This run uses the ASAP7 PDK with modified .lib files. The gates' delay, capacitance and power values were changed, so the results differ from those of the original ASAP7. The other PDK files (.lef, .gds, wire RC) are unchanged.

===== src/rtl/signal_sel_pkg.sv =====
// -----------------------------------------------------------------------------
// signal_sel_pkg
// Shared definitions for the N-channel signal selector: command opcodes,
// response bytes, FSM state encoding, the pending-change record and the
// status-byte helper.
// -----------------------------------------------------------------------------
package signal_sel_pkg;

    // Command opcodes, carried in uart_data[7:6]
    localparam logic [1:0] OP_SEL  = 2'b00;
    localparam logic [1:0] OP_MUTE = 2'b01;
    localparam logic [1:0] OP_QRY  = 2'b10;
    localparam logic [1:0] OP_RSV  = 2'b11;

    // Response bytes returned to the UART sender
    localparam logic [7:0] ACK_BYTE = 8'h06;
    localparam logic [7:0] NAK_BYTE = 8'h15;

    // FSM state encoding
    typedef logic [1:0] fsm_state_t;
    localparam fsm_state_t ST_IDLE   = 2'd0;
    localparam fsm_state_t ST_DECODE = 2'd1;
    localparam fsm_state_t ST_PEND   = 2'd2;
    localparam fsm_state_t ST_ACK    = 2'd3;

    // A decoded setting change waiting for the next sample tick
    typedef struct packed {
        logic       is_mute;
        logic [5:0] arg;
    } pend_t;

    // Status byte returned by QUERY: {muted, 0, channel index}
    function automatic logic [7:0] status_byte(input logic mute, input logic [5:0] sel);
        return {mute, 1'b0, sel};
    endfunction

endpackage


===== src/rtl/uart_cmd_capture.sv =====
// -----------------------------------------------------------------------------
// uart_cmd_capture
// Rising-edge detect on the UART receive-done level plus capture of the
// received command byte.
//
// Ports:
//   sys_clk    in   system clock
//   sys_rst    in   asynchronous active-low reset
//   uart_en    in   receive-done level; uart_data stable while high
//   uart_data  in   received byte
//   cmd_stb    out  one-cycle strobe on the first cycle uart_en is seen high
//   cmd_byte   out  byte captured on the cmd_stb cycle, valid from the next cycle
// -----------------------------------------------------------------------------
module uart_cmd_capture (
    input  logic       sys_clk,
    input  logic       sys_rst,
    input  logic       uart_en,
    input  logic [7:0] uart_data,
    output logic       cmd_stb,
    output logic [7:0] cmd_byte
);

    logic e1;
    logic e2;

    always_ff @(posedge sys_clk or negedge sys_rst) begin
        if (!sys_rst) begin
            e1       <= 1'b0;
            e2       <= 1'b0;
            cmd_byte <= 8'h00;
        end else begin
            e1 <= uart_en;
            e2 <= e1;
            if (cmd_stb)
                cmd_byte <= uart_data;
        end
    end

    assign cmd_stb = e1 & ~e2;

endmodule


===== src/rtl/signal_sel_nch.sv =====
// -----------------------------------------------------------------------------
// signal_sel_nch
// Selects one of NUM_CH generator channels for the output sample stream,
// controlled by UART command bytes (SELECT / MUTE / QUERY). Setting changes
// take effect only at a sample-tick boundary so the stream never glitches.
// Each accepted command is answered with ACK/NAK/status over valid/ready.
//
// Ports:
//   sys_clk, sys_rst       clock, asynchronous active-low reset
//   sig_in                 NUM_CH packed samples, channel k at [k*DATA_W +: DATA_W]
//   uart_en, uart_data     received command level and byte
//   data_out, data_out_en  registered sample and its one-cycle strobe
//   cur_sel, muted         active channel and mute status
//   ack_valid, ack_data    response byte handshake, ack_ready from the sender
//   cmd_drop               one-cycle pulse when a command arrives while busy
//
// state  | meaning
// -------+-------------------------------------------------------------
// IDLE   | waiting for a command strobe
// DECODE | classify captured byte; errors and queries answer immediately
// PEND   | valid SELECT/MUTE waiting for the next sample tick to apply
// ACK    | response presented, held until ack_ready
// -----------------------------------------------------------------------------
module signal_sel_nch
    import signal_sel_pkg::*;
#(
    parameter int DATA_W     = 8,
    parameter int NUM_CH     = 4,
    parameter int SEL_W      = $clog2(NUM_CH),
    parameter int DIV        = 4,
    parameter int DEFAULT_CH = 0
) (
    input  logic                     sys_clk,
    input  logic                     sys_rst,
    input  logic [NUM_CH*DATA_W-1:0] sig_in,
    input  logic                     uart_en,
    input  logic [7:0]               uart_data,
    output logic [DATA_W-1:0]        data_out,
    output logic                     data_out_en,
    output logic [SEL_W-1:0]         cur_sel,
    output logic                     muted,
    output logic                     ack_valid,
    output logic [7:0]               ack_data,
    input  logic                     ack_ready,
    output logic                     cmd_drop
);

    localparam int CNT_W = (DIV > 1) ? $clog2(DIV) : 1;
    localparam logic [CNT_W-1:0] CNT_LAST = CNT_W'(DIV - 1);

    logic             cmd_stb;
    logic [7:0]       cmd_byte;
    logic [CNT_W-1:0] tick_cnt;
    logic             tick;
    logic [DATA_W-1:0] ch_sample;
    fsm_state_t       state;
    pend_t            pend;
    logic             sel_ok;

    uart_cmd_capture u_cmd_capture (
        .sys_clk   (sys_clk),
        .sys_rst   (sys_rst),
        .uart_en   (uart_en),
        .uart_data (uart_data),
        .cmd_stb   (cmd_stb),
        .cmd_byte  (cmd_byte)
    );

    // Sample-rate tick: last cycle of each DIV-cycle period
    assign tick = (tick_cnt == CNT_LAST);

    always_ff @(posedge sys_clk or negedge sys_rst) begin
        if (!sys_rst)
            tick_cnt <= '0;
        else if (tick)
            tick_cnt <= '0;
        else
            tick_cnt <= tick_cnt + 1'b1;
    end

    assign ch_sample = sig_in[int'(cur_sel) * DATA_W +: DATA_W];

    always_ff @(posedge sys_clk or negedge sys_rst) begin
        if (!sys_rst) begin
            data_out    <= '0;
            data_out_en <= 1'b0;
        end else begin
            data_out_en <= tick;
            if (tick)
                data_out <= muted ? '0 : ch_sample;
        end
    end

    assign sel_ok = (int'(cmd_byte[5:0]) < NUM_CH);

    always_ff @(posedge sys_clk or negedge sys_rst) begin
        if (!sys_rst) begin
            state     <= ST_IDLE;
            cur_sel   <= SEL_W'(DEFAULT_CH);
            muted     <= 1'b0;
            ack_valid <= 1'b0;
            ack_data  <= 8'h00;
            cmd_drop  <= 1'b0;
            pend      <= '0;
        end else begin
            // A strobe outside IDLE is discarded; the FSM does not see it
            cmd_drop <= cmd_stb && (state != ST_IDLE);

            case (state)
                ST_IDLE: begin
                    if (cmd_stb)
                        state <= ST_DECODE;
                end

                ST_DECODE: begin
                    case (cmd_byte[7:6])
                        OP_SEL: begin
                            if (sel_ok) begin
                                pend  <= '{is_mute: 1'b0, arg: cmd_byte[5:0]};
                                state <= ST_PEND;
                            end else begin
                                ack_data  <= NAK_BYTE;
                                ack_valid <= 1'b1;
                                state     <= ST_ACK;
                            end
                        end
                        OP_MUTE: begin
                            pend  <= '{is_mute: 1'b1, arg: cmd_byte[5:0]};
                            state <= ST_PEND;
                        end
                        OP_QRY: begin
                            ack_data  <= status_byte(muted, 6'(cur_sel));
                            ack_valid <= 1'b1;
                            state     <= ST_ACK;
                        end
                        default: begin
                            ack_data  <= NAK_BYTE;
                            ack_valid <= 1'b1;
                            state     <= ST_ACK;
                        end
                    endcase
                end

                // The tick-cycle sample still uses the old setting because
                // data_out and the setting update share this edge.
                ST_PEND: begin
                    if (tick) begin
                        if (pend.is_mute)
                            muted <= pend.arg[0];
                        else
                            cur_sel <= pend.arg[SEL_W-1:0];
                        ack_data  <= ACK_BYTE;
                        ack_valid <= 1'b1;
                        state     <= ST_ACK;
                    end
                end

                ST_ACK: begin
                    if (ack_ready) begin
                        ack_valid <= 1'b0;
                        state     <= ST_IDLE;
                    end
                end

                default: state <= ST_IDLE;
            endcase
        end
    end

endmodule


===== config.mk =====
export PLATFORM = asap7
export DESIGN_NAME = signal_sel_nch
export DESIGN_NICKNAME = d
export VERILOG_FILES = /design/src/rtl/signal_sel_pkg.sv /design/src/rtl/uart_cmd_capture.sv /design/src/rtl/signal_sel_nch.sv
export SDC_FILE = /design/constraint.sdc
export NUM_CORES = 1
export LEC_CHECK = 0
export BC_NLDM_LIB_FILES = /design/modified/asap7sc7p5t_AO_RVT_FF_nldm_211120.lib /design/modified/asap7sc7p5t_INVBUF_RVT_FF_nldm_220122.lib /design/modified/asap7sc7p5t_OA_RVT_FF_nldm_211120.lib /design/modified/asap7sc7p5t_SIMPLE_RVT_FF_nldm_211120.lib /design/modified/asap7sc7p5t_SEQ_RVT_FF_nldm_220123.lib
export BUFFER_PORTS_ARGS = -buffer_cell BUFx3_ASAP7_75t_R
export CORE_MARGIN = 1
export CORE_UTILIZATION = 49
export CORNER = BC
export CTS_BUF_LIST = BUFx2_ASAP7_75t_R BUFx4_ASAP7_75t_R BUFx8_ASAP7_75t_R
export DETAILED_ROUTE_END_ITERATION = 8
export PLACE_DENSITY = 0.77
export SLEW_MARGIN = 40
export SYNTH_ARGS = -nofsm -noshare
export SYNTH_HDL_FRONTEND = slang
export SYNTH_SLANG_ARGS = --single-unit

===== constraint.sdc =====
# times in ps, capacitances in fF
create_clock -name sys_clk -period 280 [get_ports sys_clk]
set_clock_uncertainty 5 [all_clocks]
set_input_delay 56 -clock sys_clk [delete_from_list [all_inputs] [get_ports sys_clk]]
set_output_delay 56 -clock sys_clk [all_outputs]
set_load 10 [all_outputs]

===== asap7_excerpts/config.mk =====
# Some lines of asap7/config.mk
# The design's config.mk overrides what is set with ?=.
export DONT_USE_CELLS          = *x1p*_ASAP7* *xp*_ASAP7*
export DONT_USE_CELLS          += SDF* ICG*
export IO_PLACER_H             ?= M4
export IO_PLACER_V             ?= M5
export PLACE_DENSITY ?= 0.60
export MIN_ROUTING_LAYER       ?= M2
export MIN_CLK_ROUTING_LAYER   ?= M4
export MAX_ROUTING_LAYER       ?= M7

===== asap7_excerpts/tech.lef =====
# Some lines of asap7/lef/asap7_tech_1x_201209.lef
LAYER M2
  TYPE ROUTING ;
  DIRECTION HORIZONTAL ;
  WIDTH 0.018 ;
  PITCH 0.045 0.036 ;
END M2
LAYER M3
  TYPE ROUTING ;
  DIRECTION VERTICAL ;
  PITCH 0.036 ;
  WIDTH 0.018 ;
END M3
LAYER M4
  TYPE ROUTING ;
  DIRECTION HORIZONTAL ;
  PITCH 0.048 ;
  WIDTH 0.024 ;
END M4
LAYER M5
  TYPE ROUTING ;
  DIRECTION VERTICAL ;
  PITCH 0.048 ;
  WIDTH 0.024 ;
END M5
LAYER M6
  TYPE ROUTING ;
  DIRECTION HORIZONTAL ;
  PITCH 0.064 ;
  WIDTH 0.032 ;
END M6
LAYER M7
  TYPE ROUTING ;
  DIRECTION VERTICAL ;
  PITCH 0.064 ;
  WIDTH 0.032 ;
  TYPE ROUTING ;
  DIRECTION VERTICAL ;
END M7
# Some lines of asap7/lef/asap7sc7p5t_28_R_1x_220121a.lef
SITE asap7sc7p5t
  CLASS CORE ;
  SIZE 0.054 BY 0.270 ;
END asap7sc7p5t

===== asap7_excerpts/setRC.tcl =====
# Some lines of asap7/setRC.tcl
# kohm/um and fF/um, for estimates until the routed wires are extracted.
set_layer_rc -layer M2 -resistance 4.62311E-02 -capacitance 1.84542E-01
set_layer_rc -layer M3 -resistance 3.63251E-02 -capacitance 1.53955E-01
set_layer_rc -layer M4 -resistance 2.03083E-02 -capacitance 1.89434E-01
set_layer_rc -layer M5 -resistance 1.93005E-02 -capacitance 1.71593E-01
set_layer_rc -layer M6 -resistance 1.18619E-02 -capacitance 1.76146E-01
set_layer_rc -layer M7 -resistance 1.25311E-02 -capacitance 1.47030E-01
set_wire_rc -signal -resistance 3.23151E-02 -capacitance 1.73323E-01
set_wire_rc -clock -resistance 5.13971E-02 -capacitance 1.44549E-01

===== asap7_excerpts/modified/cells.lib =====
/* modified .lib: these are not the original PDK's values */
/* Excerpt of the modified library that the flow read. Cells: for some kinds of gate, the type with
   the most instances after synthesis of run 1. Some cells of the worst setup path after synthesis
   of run 1 are included. Delay tables are given for some arcs of that path, cut to the rows and
   columns near its slews and loads. Where several tables fit an arc's edges, the slowest sets its
   delay; tables that set no delay on this path are left out. The other tables are samples, cut to
   their first index points. All files have the units and conditions of the first. Everything else
   is left out. */
/* /design/modified/asap7sc7p5t_AO_RVT_FF_nldm_211120.lib (modified) */
library (asap7sc7p5t_AO_RVT_FF_nldm_211120) {
  delay_model : table_lookup;
  capacitive_load_unit (1,ff);
  leakage_power_unit : "1pW";
  time_unit : "1ps";
  voltage_unit : "1V";
  input_threshold_pct_fall : 50;
  input_threshold_pct_rise : 50;
  nom_voltage : 0.77;
  output_threshold_pct_fall : 50;
  output_threshold_pct_rise : 50;
  slew_lower_threshold_pct_fall : 10;
  slew_lower_threshold_pct_rise : 10;
  slew_upper_threshold_pct_fall : 90;
  slew_upper_threshold_pct_rise : 90;
  lu_table_template (delay_template_7x7_x1) {
    variable_1 : input_net_transition;
    variable_2 : total_output_net_capacitance;
  }
  cell (AOI21x1_ASAP7_75t_R) {
    area : 0.11664;
    leakage_power () {
      value : 188.247;
    }
    pin (Y) {
      direction : output;
      function : "(!A1 * !B) + (!A2 * !B)";
      timing () {
        related_pin : "A1";
        timing_sense : negative_unate;
        timing_type : combinational;
        cell_rise (delay_template_7x7_x1) {
          index_1 ("5, 10, 20");
          index_2 ("0.36, 0.72");
          values ( \
            "10.9217, 12.818", \
            "12.6423, 14.7504", \
            "14.9963, 17.4237" \
          );
        }
      }
    }
    pin (A1) {
      direction : input;
      capacitance : 0.967036;
    }
    pin (A2) {
      direction : input;
      capacitance : 0.850021;
    }
    pin (B) {
      direction : input;
      capacitance : 0.968464;
    }
  }
}
/* /design/modified/asap7sc7p5t_INVBUF_RVT_FF_nldm_220122.lib (modified) */
library (asap7sc7p5t_INVBUF_RVT_FF_nldm_211120) {
  lu_table_template (delay_template_7x7_x1) {
    variable_1 : input_net_transition;
    variable_2 : total_output_net_capacitance;
  }
  cell (BUFx2_ASAP7_75t_R) {
    area : 0.0729;
    leakage_power () {
      value : 182.655;
    }
    pin (Y) {
      direction : output;
      function : "A";
      timing () {
        related_pin : "A";
        timing_sense : positive_unate;
        timing_type : combinational;
        cell_rise (delay_template_7x7_x1) {
          index_1 ("10, 20, 40");
          index_2 ("2.88, 5.76");
          values ( \
            "19.0174, 23.6955", \
            "22.1162, 26.7825", \
            "26.4298, 31.1114" \
          );
        }
      }
    }
    pin (A) {
      direction : input;
      capacitance : 0.611665;
    }
  }
  cell (INVx1_ASAP7_75t_R) {
    area : 0.04374;
    leakage_power () {
      value : 75.3434;
    }
    pin (Y) {
      direction : output;
      function : "!A";
      timing () {
        related_pin : "A";
        timing_sense : negative_unate;
        timing_type : combinational;
        cell_fall (delay_template_7x7_x1) {
          index_1 ("20, 40, 80");
          index_2 ("11.52, 23.04");
          values ( \
            "37.8789, 67.1394", \
            "44.9976, 74.219", \
            "58.3385, 88.1284" \
          );
        }
      }
    }
    pin (A) {
      direction : input;
      capacitance : 0.827296;
    }
  }
}
/* /design/modified/asap7sc7p5t_OA_RVT_FF_nldm_211120.lib (modified) */
library (asap7sc7p5t_OA_RVT_FF_nldm_211120) {
  lu_table_template (delay_template_7x7_x1) {
    variable_1 : input_net_transition;
    variable_2 : total_output_net_capacitance;
  }
  power_lut_template (power_template_7x7_x1) {
    variable_1 : input_transition_time;
    variable_2 : total_output_net_capacitance;
  }
  cell (OA211x2_ASAP7_75t_R) {
    area : 0.11664;
    leakage_power () {
      value : 168.101;
    }
    pin (Y) {
      direction : output;
      function : "(A1 * B * C) + (A2 * B * C)";
      timing () {
        related_pin : "C";
        timing_sense : positive_unate;
        timing_type : combinational;
        when : "(A1 * A2 * B)";
        cell_fall (delay_template_7x7_x1) {
          index_1 ("40, 80");
          index_2 ("1.44, 2.88, 5.76");
          values ( \
            "46.4647, 49.945, 55.4177", \
            "60.8149, 64.5179, 70.224" \
          );
        }
      }
      internal_power () {
        related_pin : "C";
        when : "(!A1 * A2 * B)";
        rise_power (power_template_7x7_x1) {
          index_1 ("5, 10");
          index_2 ("1.44, 2.88, 5.76");
          values ( \
            "0.268477, 0.275495, 0.286298", \
            "0.265987, 0.272768, 0.283664" \
          );
        }
      }
    }
    pin (A1) {
      direction : input;
      capacitance : 0.568224;
    }
    pin (A2) {
      direction : input;
      capacitance : 0.59894;
    }
    pin (B) {
      direction : input;
      capacitance : 0.458868;
    }
    pin (C) {
      direction : input;
      capacitance : 0.469624;
    }
  }
}
/* /design/modified/asap7sc7p5t_SIMPLE_RVT_FF_nldm_211120.lib (modified) */
library (asap7sc7p5t_SIMPLE_RVT_FF_nldm_250407) {
  lu_table_template (delay_template_7x7) {
    variable_1 : input_net_transition;
    variable_2 : total_output_net_capacitance;
  }
  power_lut_template (power_template_7x7) {
    variable_1 : input_transition_time;
    variable_2 : total_output_net_capacitance;
  }
  cell (AND3x1_ASAP7_75t_R) {
    area : 0.08748;
    cell_leakage_power : 157.337;
    leakage_power () {
      value : 157.337;
    }
    pin (Y) {
      direction : output;
      function : "(A * B * C)";
      timing () {
        related_pin : "A";
        timing_sense : positive_unate;
        timing_type : combinational;
        cell_rise (delay_template_7x7) {
          index_1 ("5, 10");
          index_2 ("0.72, 1.44, 2.88");
          values ( \
            "23.0895, 26.8422, 33.25", \
            "24.9303, 28.662, 35.06" \
          );
        }
      }
    }
    pin (A) {
      direction : input;
      capacitance : 0.744787;
    }
    pin (B) {
      direction : input;
      capacitance : 0.69819;
    }
    pin (C) {
      direction : input;
      capacitance : 0.735775;
    }
  }
  cell (NAND2x1_ASAP7_75t_R) {
    area : 0.08748;
    cell_leakage_power : 129.25;
    leakage_power () {
      value : 129.25;
    }
    pin (Y) {
      direction : output;
      function : "(!A) + (!B)";
      timing () {
        related_pin : "A";
        timing_sense : negative_unate;
        timing_type : combinational;
        cell_rise (delay_template_7x7) {
          index_1 ("5, 10, 20");
          index_2 ("0.72, 1.44, 2.88");
          values ( \
            "10.7794, 13.5625, 18.9725", \
            "13.0576, 15.8574, 21.3043", \
            "17.0891, 20.4204, 26.082" \
          );
        }
      }
      internal_power () {
        related_pin : "B";
        rise_power (power_template_7x7) {
          index_1 ("5, 10, 20");
          index_2 ("0.72, 1.44, 2.88");
          values ( \
            "0.264172, 0.288825, 0.311383", \
            "0.24094, 0.26233, 0.287209", \
            "0.232727, 0.245523, 0.26269" \
          );
        }
      }
    }
    pin (A) {
      direction : input;
      capacitance : 1.0574;
    }
    pin (B) {
      direction : input;
      capacitance : 1.05894;
    }
  }
  cell (NOR2x1_ASAP7_75t_R) {
    area : 0.08748;
    cell_leakage_power : 72.9379;
    leakage_power () {
      value : 72.9379;
    }
    pin (Y) {
      direction : output;
      function : "(!A * !B)";
      timing () {
        related_pin : "A";
        timing_sense : negative_unate;
        timing_type : combinational;
        cell_rise (delay_template_7x7) {
          index_1 ("5, 10");
          index_2 ("0.72, 1.44, 2.88");
          values ( \
            "9.88478, 12.6369, 18.0196", \
            "11.6603, 14.5002, 19.9099" \
          );
        }
      }
    }
    pin (A) {
      direction : input;
      capacitance : 1.13302;
    }
    pin (B) {
      direction : input;
      capacitance : 1.14836;
    }
  }
  cell (OR3x1_ASAP7_75t_R) {
    area : 0.08748;
    cell_leakage_power : 115.763;
    leakage_power () {
      value : 115.763;
    }
    pin (Y) {
      direction : output;
      function : "(A) + (B) + (C)";
      timing () {
        related_pin : "C";
        timing_sense : positive_unate;
        timing_type : combinational;
        cell_fall (delay_template_7x7) {
          index_1 ("10, 20");
          index_2 ("0.72, 1.44, 2.88");
          values ( \
            "20.8388, 23.4306, 27.7314", \
            "22.5586, 25.1384, 29.4412" \
          );
        }
      }
    }
    pin (A) {
      direction : input;
      capacitance : 0.575252;
    }
    pin (B) {
      direction : input;
      capacitance : 0.539605;
    }
    pin (C) {
      direction : input;
      capacitance : 0.568716;
    }
  }
  cell (TIEHIx1_ASAP7_75t_R) {
    area : 0.04374;
    cell_leakage_power : 2.04104;
    leakage_power () {
      value : 2.04104;
    }
    pin (H) {
      direction : output;
      function : "1";
    }
  }
  cell (XOR2x2_ASAP7_75t_R) {
    area : 0.16038;
    cell_leakage_power : 373.796;
    leakage_power () {
      value : 373.796;
    }
    pin (Y) {
      direction : output;
      function : "(A * !B) + (!A * B)";
      timing () {
        related_pin : "A";
        timing_sense : non_unate;
        timing_type : combinational;
        cell_rise (delay_template_7x7) {
          index_1 ("5, 10");
          index_2 ("1.44, 2.88");
          values ( \
            "25.3486, 28.1855", \
            "26.9587, 29.8002" \
          );
        }
      }
    }
    pin (A) {
      direction : input;
      capacitance : 0.866369;
    }
    pin (B) {
      direction : input;
      capacitance : 0.941114;
    }
  }
}
/* /design/modified/asap7sc7p5t_SEQ_RVT_FF_nldm_220123.lib (modified) */
library (asap7sc7p5t_SEQ_RVT_FF_nldm_220123) {
  lu_table_template (delay_template_7x7) {
    variable_1 : input_net_transition;
    variable_2 : total_output_net_capacitance;
  }
  power_lut_template (passive_power_template_7x1) {
    variable_1 : input_transition_time;
  }
  cell (DFFASRHQNx1_ASAP7_75t_R) {
    area : 0.37908;
    leakage_power () {
      value : 388.969;
    }
    pin (QN) {
      direction : output;
      function : "IQN";
      timing () {
        related_pin : "CLK";
        timing_sense : non_unate;
        timing_type : rising_edge;
        cell_rise (delay_template_7x7) {
          index_1 ("5, 10");
          index_2 ("0.72, 1.44");
          values ( \
            "60.2186, 65.9756", \
            "62.6882, 68.4616" \
          );
        }
      }
    }
    pin (CLK) {
      direction : input;
      capacitance : 0.553467;
      internal_power () {
        when : "(!D * !RESETN * !SETN * !QN)";
        rise_power (passive_power_template_7x1) {
          index_1 ("5, 10, 20");
          values ( \
            "0.28098, 0.276914, 0.272976" \
          );
        }
      }
    }
    pin (D) {
      direction : input;
      capacitance : 0.685772;
    }
    pin (RESETN) {
      direction : input;
      capacitance : 0.8832;
    }
    pin (SETN) {
      direction : input;
      capacitance : 1.28091;
    }
    ff (IQN,IQNN) {
      clear : "!SETN";
      clocked_on : "CLK";
      next_state : "!D";
      preset : "!RESETN";
    }
  }
}

(results with the modified .lib)
# Cells and area after synthesis of run 1, for the excerpt's cell types
synth_cell_usage:
  columns: ["cell", "count", "area_um2"]
  rows:
  - ["INVx1", 41, 1.793]
  - ["DFFASRHQNx1", 36, 13.647]
  - ["NAND2x1", 23, 2.012]
  - ["OA211x2", 17, 1.983]
  - ["OR3x1", 9, 0.787]
  - ["AOI21x1", 8, 0.933]
  - ["AND3x1", 7, 0.612]
  - ["NOR2x1", 7, 0.612]
  - ["BUFx2", 7, 0.510]
  - ["XOR2x2", 1, 0.160]
  - ["TIEHIx1", 1, 0.044]
  - ["types not in the excerpt (20)", 53, 5.934]
  - ["total", 210, 29.029]

# Slew, load and delay along the worst setup path after synthesis of run 1
# No wires, ideal clock.
synth_launch:
  path_kind: "flip-flop to flip-flop"
  launch_clk_at_ps: 0.0
synth_arcs:
  columns: ["cell", "arc", "edge_in_out", "input_transition_ps", "fanout", "output_load_fF", "cell_delay_ps"]
  rows:
  - ["DFFASRHQNx1", "CLK to QN", "rise to rise", 0.0, 1, 0.61, 56.9]
  - ["BUFx2", "A to Y", "rise to rise", 20.7, 10, 5.54, 26.6]
  - ["INVx1", "A to Y", "rise to fall", 22.3, 10, 14.10, 45.3]
  - ["OA211x2", "C to Y", "fall to fall", 77.7, 1, 0.57, 57.8]
  - ["OR3x1", "C to Y", "fall to fall", 12.9, 1, 1.45, 24.0]
  - ["OAI21x1", "B to Y", "fall to rise", 13.2, 1, 0.69, 7.4]
synth_path_end:
  arrival_ps: 217.9
  t_required_ps: 249.2
  slack_ps: 31.4

(results with the modified .lib)
==> results.tsv, run 1 <==
stage	metric	value	unit
run_status	status	finished, violations left	
run_status	failing checks	negative hold slack	
pwr	leakage power total	0.03689	uW
drt	initial DRC count	41	
placement	RePlAce Congestion	0.5087	
yosys	#FFs+latches synth	36	
clock_network	CTS tree	done	
hold_path	hold crit path type	in2async	
clock_network	clock tree buffer depth	2	
drt	routed vias	2191	
die	Die Footprint	94.01	um^2
global_routing	total track usage	0.07216	
drt	via/cell ratio	5.890	
yosys	ys flop type	DFFASRHQNx1	
sta	crit share post-route	0.9173	
clock_network	Clock Root Buffer	BUFx2	
critical_path	critical setup path kind	reg2out	
die	initial core utilization	0.5008	
yosys	area fraction of the dominant cell type after synthesis	0.4701	
drt	Total Wirelength	538	um
pwr	PwrDens	23960	mW/mm^2
global_routing	grt ovf	0	
sta	RSZ-0062 raised after global routing	false	
clock_network	clock latency at the later pin of the worst-skew pair	46	ps
critical_path	Cell Chain, Critical Path	BUFx3 -> INVx1 -> BUFx3	
sta	worst slew pin tran	121.8	ps
yosys	asr flop ratio synth	1.000	
critical_path	delay-heaviest family, CP	flip-flops	
yosys	part of the Yosys area used for sequential elements	0.4701	
pwr	internal power	483.3	uW
yosys	Ys Warns	1	
clock_network	CTS buffer count	5	
sta	final hold violations	1	
pwr	Peak VDD IR	0.005125	V
sta	pins over their slew limit	0	
clock_network	clk slew on worst S/H paths	33	ps
sta	worst hold slack	-0.9288	ps
final_layout	Util after Layout	0.6579	
final_layout	P&R area growth vs syn	31.39	%
global_routing	first-pass GRT wire length	900	um
critical_path	WP data required	219	ps
flow_run	max capacitance violation total	0	
sta	min cycle time layout	256.8	ps
yosys	synth top area cells	DFFASRHQNx1 (47%), NAND2x1 (6.9%), OA211x2 (6.8%)	
critical_path	crit start category	flip-flop	
critical_path	Crit path buffers/inverters	3	
final_layout	Filler cells	341	
final_layout	nets	359	
pwr	Net Sw Frac	0.4711	
final_layout	ratio of cells with drive above 1 in the final layout	0.3671	
pwr	Reg power frac	0.276	
yosys	most common cell in the synthesized netlist	INVx1	
critical_path	CP dominant cell by count	BUFx3	
final_layout	diode count	0	
placement	Port Buf Inserts	62	
critical_path	CP max-delay cell	DFFASRHQNx1	
yosys	Avg Inst Size Synth	0.1382	um^2
critical_path	critical path peak fanout	11	
yosys	post-synthesis cell count	210	
sta	setup violators final	0	
drt	DRT Pass-1 Iters	2	
yosys	Post-Syn Area	29.03	um^2
clock_network	CTS Sinks	36	
sta	PnR worst setup slack	23.17	ps
drt	M3 WL	251	um
sta	fmax	3.894	GHz
critical_path	reg-to-reg setup timing slack	32	ps
critical_path	CP max stage delay	79	ps
die	die height	9.696	um
die	I/O pin count	66	
yosys	Yosys cell types	31	
critical_path	Critical Path End Type	primary output	
clock_network	H-tree lvl count	2	
critical_path	reg2reg start	u_cmd_capture.cmd_byte[4]$_DFFE_PN0P_	
critical_path	crit path DAT	196	ps
die	die width	9.696	um
yosys	top cells by count, synth	INVx1 (41), DFFASRHQNx1 (36), NAND2x1 (23)	
placement	pre-CTS WS	41.05	ps
drt	number of remaining DRC errors	0	
die	area of the core	57.97	um^2
pwr	logic gate share of total power	0.602	
global_routing	largest net degree at the start of global routing	37	
yosys	most area-hungry cell type in the Yosys netlist	DFFASRHQNx1	
final_layout	multi-input logic area	12.39	um^2
drt	antenna viol nets, final	0	
drt	M4 wire len	45	um
critical_path	reg2reg end	ack_data[1]$_DFFE_PN0P_	
global_routing	vias in the first global route	2111	
pwr	NetSw	430.5	uW
pwr	clock share of power	0.122	
die	row count	28	
critical_path	Reg2Reg Depth	4	
sta	Sum Neg Setup Slack	0	ps
drt	drt wl/cell	1.446	um
placement	dpl hpwl	428.6	um
drt	M2 wire length	197	um
final_layout	total area of sequential cells	13.65	um^2
sta	Max transition margin	0.6194	
-- state kept, by name, summed over array words and instances (netlist names) --
signal and cells:
cur_sel 2, state 2, ack_valid 1, ack_data 5, cmd_drop 1, u_cmd_capture.cmd_byte 8
data_out 8, pend 3, tick_cnt 2, u_cmd_capture.e2 1, u_cmd_capture.e1 1, data_out_en 1
muted 1
-- layer usage --
layer | share of wire | up-vias | track usage
M7 | 0 | - | 0
M6 | 0 | 0 | 0
M5 | 0.082 | 0 | 0.04134
M4 | 0.084 | 50 | 0.02531
M3 | 0.47 | 135 | 0.1337
M2 | 0.37 | 1143 | 0.1564
M1 | - | 863 | -
-- worst max path at each step --
stage | endpoint | from | slack, ps | cells after the start
2_1_floorplan | data_out[0]$_DFFE_PN0P_ | cur_sel[1]$_DFFE_PN0P_ | 31 | 5
3_3_place_gp | ack_data[1]$_DFFE_PN0P_ | u_cmd_capture.cmd_byte[3]$_DFFE_PN0P_ | 43 | 4
3_5_place_dp | ack_valid$_DFFE_PN0P_ | u_cmd_capture.cmd_byte[6]$_DFFE_PN0P_ | 41 | 4
4_1_cts | cur_sel[0] | cur_sel[0]$_DFFE_PN0P_ | 23 | 3
5_1_grt | cur_sel[0] | cur_sel[0]$_DFFE_PN0P_ | 17 | 3
6_report | cur_sel[0] | cur_sel[0]$_DFFE_PN0P_ | 23 | 3
-- through the flow --
| stage | instance area (um^2) | instances | power [uW] | hold WS, ps |
|---|---|---|---|---|
| global placement | 37.34 | 361 | 802.7 | 46.77 |
| detailed placement | 37.34 | 361 | 808.0 | 46.81 |
| CTS | 38.07 | 371 | 918.4 | 0.6473 |
| floorplan | 30.65 | 247 | 697.6 | 23.45 |
| finish | 38.14 | 372 | 913.9 | -0.9288 |
| global route | 38.14 | 372 | 944.6 | 2.164 |
-- cells in the final DEF, fill, tap and decap left out, types with 5 or more instances in the layout --
| master | instances |
|---|---|
| OA211x2 | 17 |
| NAND2x1 | 23 |
| AOI21x1 | 8 |
| NOR2x1 | 7 |
| INVx1 | 41 |
| BUFx3 | 69 |
| AND3x1 | 7 |
| BUFx2 | 8 |
| DFFASRHQNx1 | 36 |
| TIEHIx1 | 36 |
| AO21x1 | 8 |
| OR3x1 | 9 |
| OAI21x1 | 10 |
| OA21x2 | 5 |
-- power groups by stage --
stage	combinational (uW)	sequential (uW)	clock (uW)
floorplan	445	252	0
global placement	547	256	0
detailed placement	550	258	0
CTS	552	253	113
global route	570	256	118
finish	550	252	112
-- timing repair --
action / 4_1_cts / 5_1_grt
endpoints found under the hold margin: 37 / 1
setup buffers: 0 / 0
hold buffers: 2 / 1
gates resized for setup: 0 / 0
-- kinds of logic (layout without fill, tap and decap cells) --
group	Yosys count	count (layout)	share of synthesized area
buffers and inverters	54	123	0.09995
other	2	39	0.003014
AND/OR/NAND/NOR	61	61	0.2029
XOR/XNOR	1	1	0.005525
flip-flops	36	36	0.4701
AO/OA/AOI/OAI	56	56	0.2185
-- area by class of cell --
cell class,count,area share
flip-flops and latches,36,0.3578
multi-input cells,118,0.3249
repair buffers,72,0.1640
inverters,43,0.05046
tie cells,39,0.04472
well taps,56,0.04281
clock buffers,5,0.009557
clock inverters,3,0.005734
(Power assumes the default switching activity.)
==> inputs of run 2 (changes only) <==
- PLACE_DENSITY: 0.77 -> 0.79
- clock period: 280 -> 230 ps (I/O delays scaled with it)
(results with the modified .lib)
==> results.tsv, run 2 (synthesis gave the netlist of run 1 again) <==
stage	metric	value	unit
pwr	PwrDens	29730	mW/mm^2
clock_network	Clock Root Buffer	BUFx2	
drt	number of remaining DRC errors	0	
placement	placed cells	371	
placement	Port Buf Inserts	62	
critical_path	critical setup path kind	reg2reg	
drt	antenna viol nets, final	0	
global_routing	grt ovf	0	
run_status	status	finished, violations left	
sta	RSZ-0062 raised after global routing	true	
die	initial core utilization	0.5008	
final_layout	commonest non-fill, non-tap cell in the layout	BUFx3	
critical_path	launching element of the worst setup path	u_cmd_capture.cmd_byte[4]$_DFFE_PN0P_	
hold_path	hold crit path type	in2async	
drt	DRT Pass-1 Iters	4	
die	Die Footprint	94.01	um^2
critical_path	delay-heaviest family, CP	flip-flops	
critical_path	crit start category	flip-flop	
global_routing	largest net degree at the start of global routing	22	
die	die height	9.696	um
placement	dpl hpwl	428.7	um
pwr	Peak VDD IR	0.006698	V
flow_run	max capacitance violation total	0	
critical_path	CP max stage delay	79	ps
final_layout	diode count	0	
die	die width	9.696	um
global_routing	vias in the first global route	2174	
clock_network	CTS tree	done	
critical_path	WP data required	253	ps
run_status	failing checks	negative setup slack	
final_layout	nets	387	
drt	Total Wirelength	583	um
clock_network	clock latency at the later pin of the worst-skew pair	46	ps
die	I/O pin count	66	
sta	min cycle time layout	239.4	ps
die	area of the core	57.97	um^2
critical_path	Critical Path End Type	flip-flop	
sta	worst slew pin tran	83.18	ps
sta	final hold violations	0	
clock_network	H-tree lvl count	2	
final_layout	Util after Layout	0.7090	
critical_path	crit path DAT	263	ps
drt	via/cell ratio	5.835	
sta	crit share post-route	1.041	
clock_network	clk slew on worst S/H paths	32	ps
critical_path	CP max-delay cell	DFFASRHQNx1	
die	row count	28	
clock_network	clock tree buffer depth	2	
sta	Max transition margin	0.7401	
final_layout	ratio of cells with drive above 1 in the final layout	0.4360	
drt	initial DRC count	14	
global_routing	first-pass GRT wire length	954	um
placement	RePlAce Congestion	0.5322	
critical_path	Crit path buffers/inverters	0	
critical_path	critical path peak fanout	5	
drt	drt wl/cell	1.458	um
global_routing	total track usage	0.07691	
final_layout	most frequent cells in the layout	BUFx3 (84), INVx1 (39), DFFASRHQNx1 (36), TIEHIx1 (36), NAND2x1 (21)	
drt	routed vias	2334	
final_layout	Top Registers	data_out: 8 flops, u_cmd_capture.cmd_byte: 8 flops, ack_data: 5 flops	
clock_network	CTS buffer count	5	
sta	fmax	4.177	GHz
final_layout	fin cells	400	
sta	pins over their slew limit	0	
sta	setup violators final	5	
clock_network	CTS Sinks	36	
pwr	leakage power total	0.04278	uW
final_layout	P&R area growth vs syn	41.59	%
critical_path	reg2reg start	u_cmd_capture.cmd_byte[4]$_DFFE_PN0P_	
critical_path	Cell Chain, Critical Path	AND4x2 -> OR4x2 -> AO221x1 -> OA21x2	
sta	PnR worst setup slack	-9.388	ps
## run 2: path summary, 6_finish.rpt
| kind | slack (ps) | cells past startpoint | end |
|---|---|---|---|
| min in group sys_clk | 4 | 3 | state[0]$_DFFE_PN0P_ |
| max in group asynchronous | 145 | 4 | tick_cnt[0]$_DFF_PN0_ |
| max | -9 | 4 | ack_data[1]$_DFFE_PN0P_ |
| min reg2reg | 56 | 1 | u_cmd_capture.e2$_DFF_PN0_ |
| min | 2 | 3 | data_out[6]$_DFFE_PN0P_ |
| max reg2reg | -9 | 4 | ack_data[1]$_DFFE_PN0P_ |
## run 2: metal layers
metal	vias up	wire length, um	track usage
M3	159	281	0.1470
M5	0	40	0.04178
M2	1205	209	0.1654
M4	51	52	0.02488
M1	919	-	-
M6	0	0	0
M7	-	0	0
## run 2: repair_timing
item                                    CTS  global route
hold endpoints to repair                 41             0
setup buffers                             3             7
pin swaps                                 4            11
gates resized for setup                  10            11
hold buffers                              8             0
gates cloned                              1             2
endpoints found under the setup margin    7            23
## run 2: per-stage QoR
| step | TNS [ps] | hold WS, ps | area [um^2] | setup WS [ps] | power (uW) |
|---|---|---|---|---|---|
| after floorplan | -0.8995 | 13.45 | 30.66 | -0.8995 | 849.7 |
| after global placement | 0 | 36.76 | 38.29 | 0.1488 | 996.6 |
| after detailed placement | -2.465 | 36.88 | 38.29 | -2.465 | 1004 |
| after CTS | -37.03 | 2.839 | 40.02 | -9.773 | 1183 |
| after global routing | -74.96 | 0.5240 | 41.10 | -15.06 | 1259 |
| final | -21.94 | 2.430 | 41.10 | -9.388 | 1222 |
## run 2: final cells by class
| type | count | area [um^2] |
|---|---|---|
| Fill cell | 330 | 16.87 |
| Sequential cell | 36 | 13.65 |
| Multi-Input combinational cell | 118 | 12.54 |
| Timing Repair Buffer | 100 | 9.025 |
| Inverter | 43 | 1.968 |
| Tie cell | 39 | 1.706 |
| Tap cell | 56 | 1.633 |
| Clock buffer | 5 | 0.3645 |
| Clock inverter | 3 | 0.2187 |
## run 2: tightest hold or removal path, cell delays in order
cell   delay, ps
BUFx2         11
BUFx2         13
BUFx3         25
## run 2: power breakdown
| group | switching [uW] | internal, uW |
|---|---|---|
| logic | 408 | 371 |
| clock network | 92.1 | 44.7 |
| registers | 53.1 | 253 |
| total | 553 | 669 |
==> inputs of run 3 (changes only) <==
- PLACE_DENSITY: 0.79 -> 0.86
(results with the modified .lib)
==> results.tsv, run 3 (synthesis gave the netlist of run 1 again) <==
stage	metric	value	unit
run_status	status	finished, violations left	
run_status	failing checks	negative setup slack	
drt	via/cell ratio	5.911	
drt	number of remaining DRC errors	0	
critical_path	Reg2Reg Depth	6	
critical_path	Critical Path End Type	flip-flop	
final_layout	Top Registers	data_out: 8 flops, u_cmd_capture.cmd_byte: 8 flops, ack_data: 5 flops	
drt	antenna viol nets, final	0	
flow_run	max capacitance violation total	0	
clock_network	CTS tree	done	
sta	worst hold slack	4.128	ps
critical_path	CP max stage delay	72	ps
global_routing	largest net degree at the start of global routing	27	
final_layout	diode count	0	
final_layout	nets	390	
clock_network	clk slew on worst S/H paths	32	ps
critical_path	critical setup path kind	reg2reg	
clock_network	CTS buffer count	5	
pwr	logic gate share of total power	0.643	
sta	setup violators final	8	
sta	worst slew pin tran	80.08	ps
sta	Max transition margin	0.7497	
placement	Port Buf Inserts	62	
global_routing	first-pass GRT wire length	999	um
pwr	internal power	684.4	uW
critical_path	CP max-delay cell	DFFASRHQNx1	
global_routing	vias in the first global route	2293	
clock_network	Clock Root Buffer	BUFx2	
final_layout	P&R area growth vs syn	43.19	%
sta	pins over their slew limit	0	
critical_path	WP data required	250	ps
sta	fmax	4.232	GHz
clock_network	H-tree lvl count	2	
drt	M2 wire length	200	um
critical_path	Cell Chain, Critical Path	BUFx3 -> INVx3 -> OR4x1 -> BUFx3 -> OR2x2 -> AOI21x1	
drt	routed vias	2382	
sta	crit share post-route	1.027	
final_layout	commonest non-fill, non-tap cell in the layout	BUFx3	
hold_path	hold crit path type	in2async	
die	die height	9.696	um
sta	Sum Neg Setup Slack	-34.34	ps
pwr	leakage power total	0.04402	uW
die	Die Footprint	94.01	um^2
critical_path	CP dominant cell by count	BUFx3	
placement	RePlAce Congestion	0.5204	
pwr	Reg power frac	0.247	
die	I/O pin count	66	
pwr	Net Sw Frac	0.4507	
global_routing	total track usage	0.08022	
placement	dpl hpwl	445.7	um
pwr	PwrDens	29970	mW/mm^2
drt	initial DRC count	34	
drt	Total Wirelength	626	um
die	area of the core	57.97	um^2
pwr	NetSw	561.5	uW
clock_network	clock latency at the later pin of the worst-skew pair	46	ps
sta	min cycle time layout	236.3	ps
pwr	Peak VDD IR	0.006464	V
die	row count	28	
final_layout	ratio of cells with drive above 1 in the final layout	0.4409	
die	initial core utilization	0.5008	
sta	final hold violations	0	
critical_path	crit path DAT	256	ps
sta	RSZ-0062 raised after global routing	true	
global_routing	grt ovf	0	
critical_path	critical path peak fanout	9	
final_layout	fin cells	403	
pwr	clock share of power	0.110	
drt	drt wl/cell	1.553	um
drt	M4 wire len	71	um
final_layout	most frequent cells in the layout	BUFx3 (88), INVx1 (38), DFFASRHQNx1 (36), TIEHIx1 (36), NAND2x1 (21)	
drt	DRT Pass-1 Iters	4	
sta	PnR worst setup slack	-6.289	ps
clock_network	CTS Sinks	36	
placement	placed cells	372	
critical_path	crit start category	flip-flop	
clock_network	clock tree buffer depth	2	
drt	M3 WL	315	um
die	die width	9.696	um
run 3: cell count changes in the layout (fill, tap and decap cells not counted), sizes merged:
cell | previous run | this run
BUF | 105 | 108
run 3: critical path, delay by kind of cell, from the launching register on:
kind            cells  cell delay (ps)
compound gates      1               16
simple gates        2               58
flops               1               72
buf+inv             3               62
run 3: metal layers:
metal | part of all wire | track usage | up-vias
M7 | 0 | 0 | -
M3 | 0.50 | 0.1617 | 174
M6 | 0 | 0 | 0
M1 | - | - | 925
M5 | 0.061 | 0.03958 | 0
M4 | 0.11 | 0.02826 | 46
M2 | 0.32 | 0.1641 | 1237
run 3: cell type report:
class                      count  area (um^2)
clock buffer                   5       0.3645
clock inverter                 3       0.2187
fill                         274        16.40
inverter                      43        1.968
multi-input combinational    118        12.61
sequential                    36        13.65
tap                           56        1.633
tie                           39        1.706
timing repair buffer         103        9.419
run 3: power groups by stage:
stage	logic (uW)	registers (uW)	clock network (uW)
floorplan	543	307	0
global placement	692	313	0
detailed placement	698	314	0
CTS	737	308	138
global route	825	311	146
finish	802	307	137
run 3: what timing repair did:
action,in CTS,in global routing
pin swaps,2,8
setup buffers,5,10
setup endpoints to repair,10,25
endpoints found under the hold margin,41,0
resized for setup,4,10
hold buffers,8,0
run 3: worst paths after layout:
check	slack, ps	to	startpoint
setup / recovery	-6	cur_sel[1]$_DFFE_PN0P_	state[0]$_DFFE_PN0P_
min in group sys_clk	5	u_cmd_capture.cmd_byte[4]$_DFFE_PN0P_	uart_data[4]
hold reg to reg	56	ack_data[4]$_DFFE_PN0P_	ack_data[4]$_DFFE_PN0P_
setup reg to reg	-6	cur_sel[1]$_DFFE_PN0P_	state[0]$_DFFE_PN0P_
max in group asynchronous	146	data_out[5]$_DFFE_PN0P_	sys_rst
hold / removal	4	u_cmd_capture.cmd_byte[6]$_DFFE_PN0P_	sys_rst
run 3: metrics by stage:
| stage | area, um^2 | utilization | setup slack (ps) | total power, uW |
|---|---|---|---|---|
| floorplan | 30.66 | - | -0.8995 | 849.7 |
| global placement | 38.43 | 0.6630 | 0.9436 | 1004 |
| detailed placement | 38.43 | 0.6630 | -2.250 | 1012 |
| CTS | 40.15 | 0.6927 | -8.236 | 1183 |
| global route | 41.57 | 0.7171 | -12.45 | 1283 |
| finish | 41.57 | 0.7171 | -6.289 | 1246 |
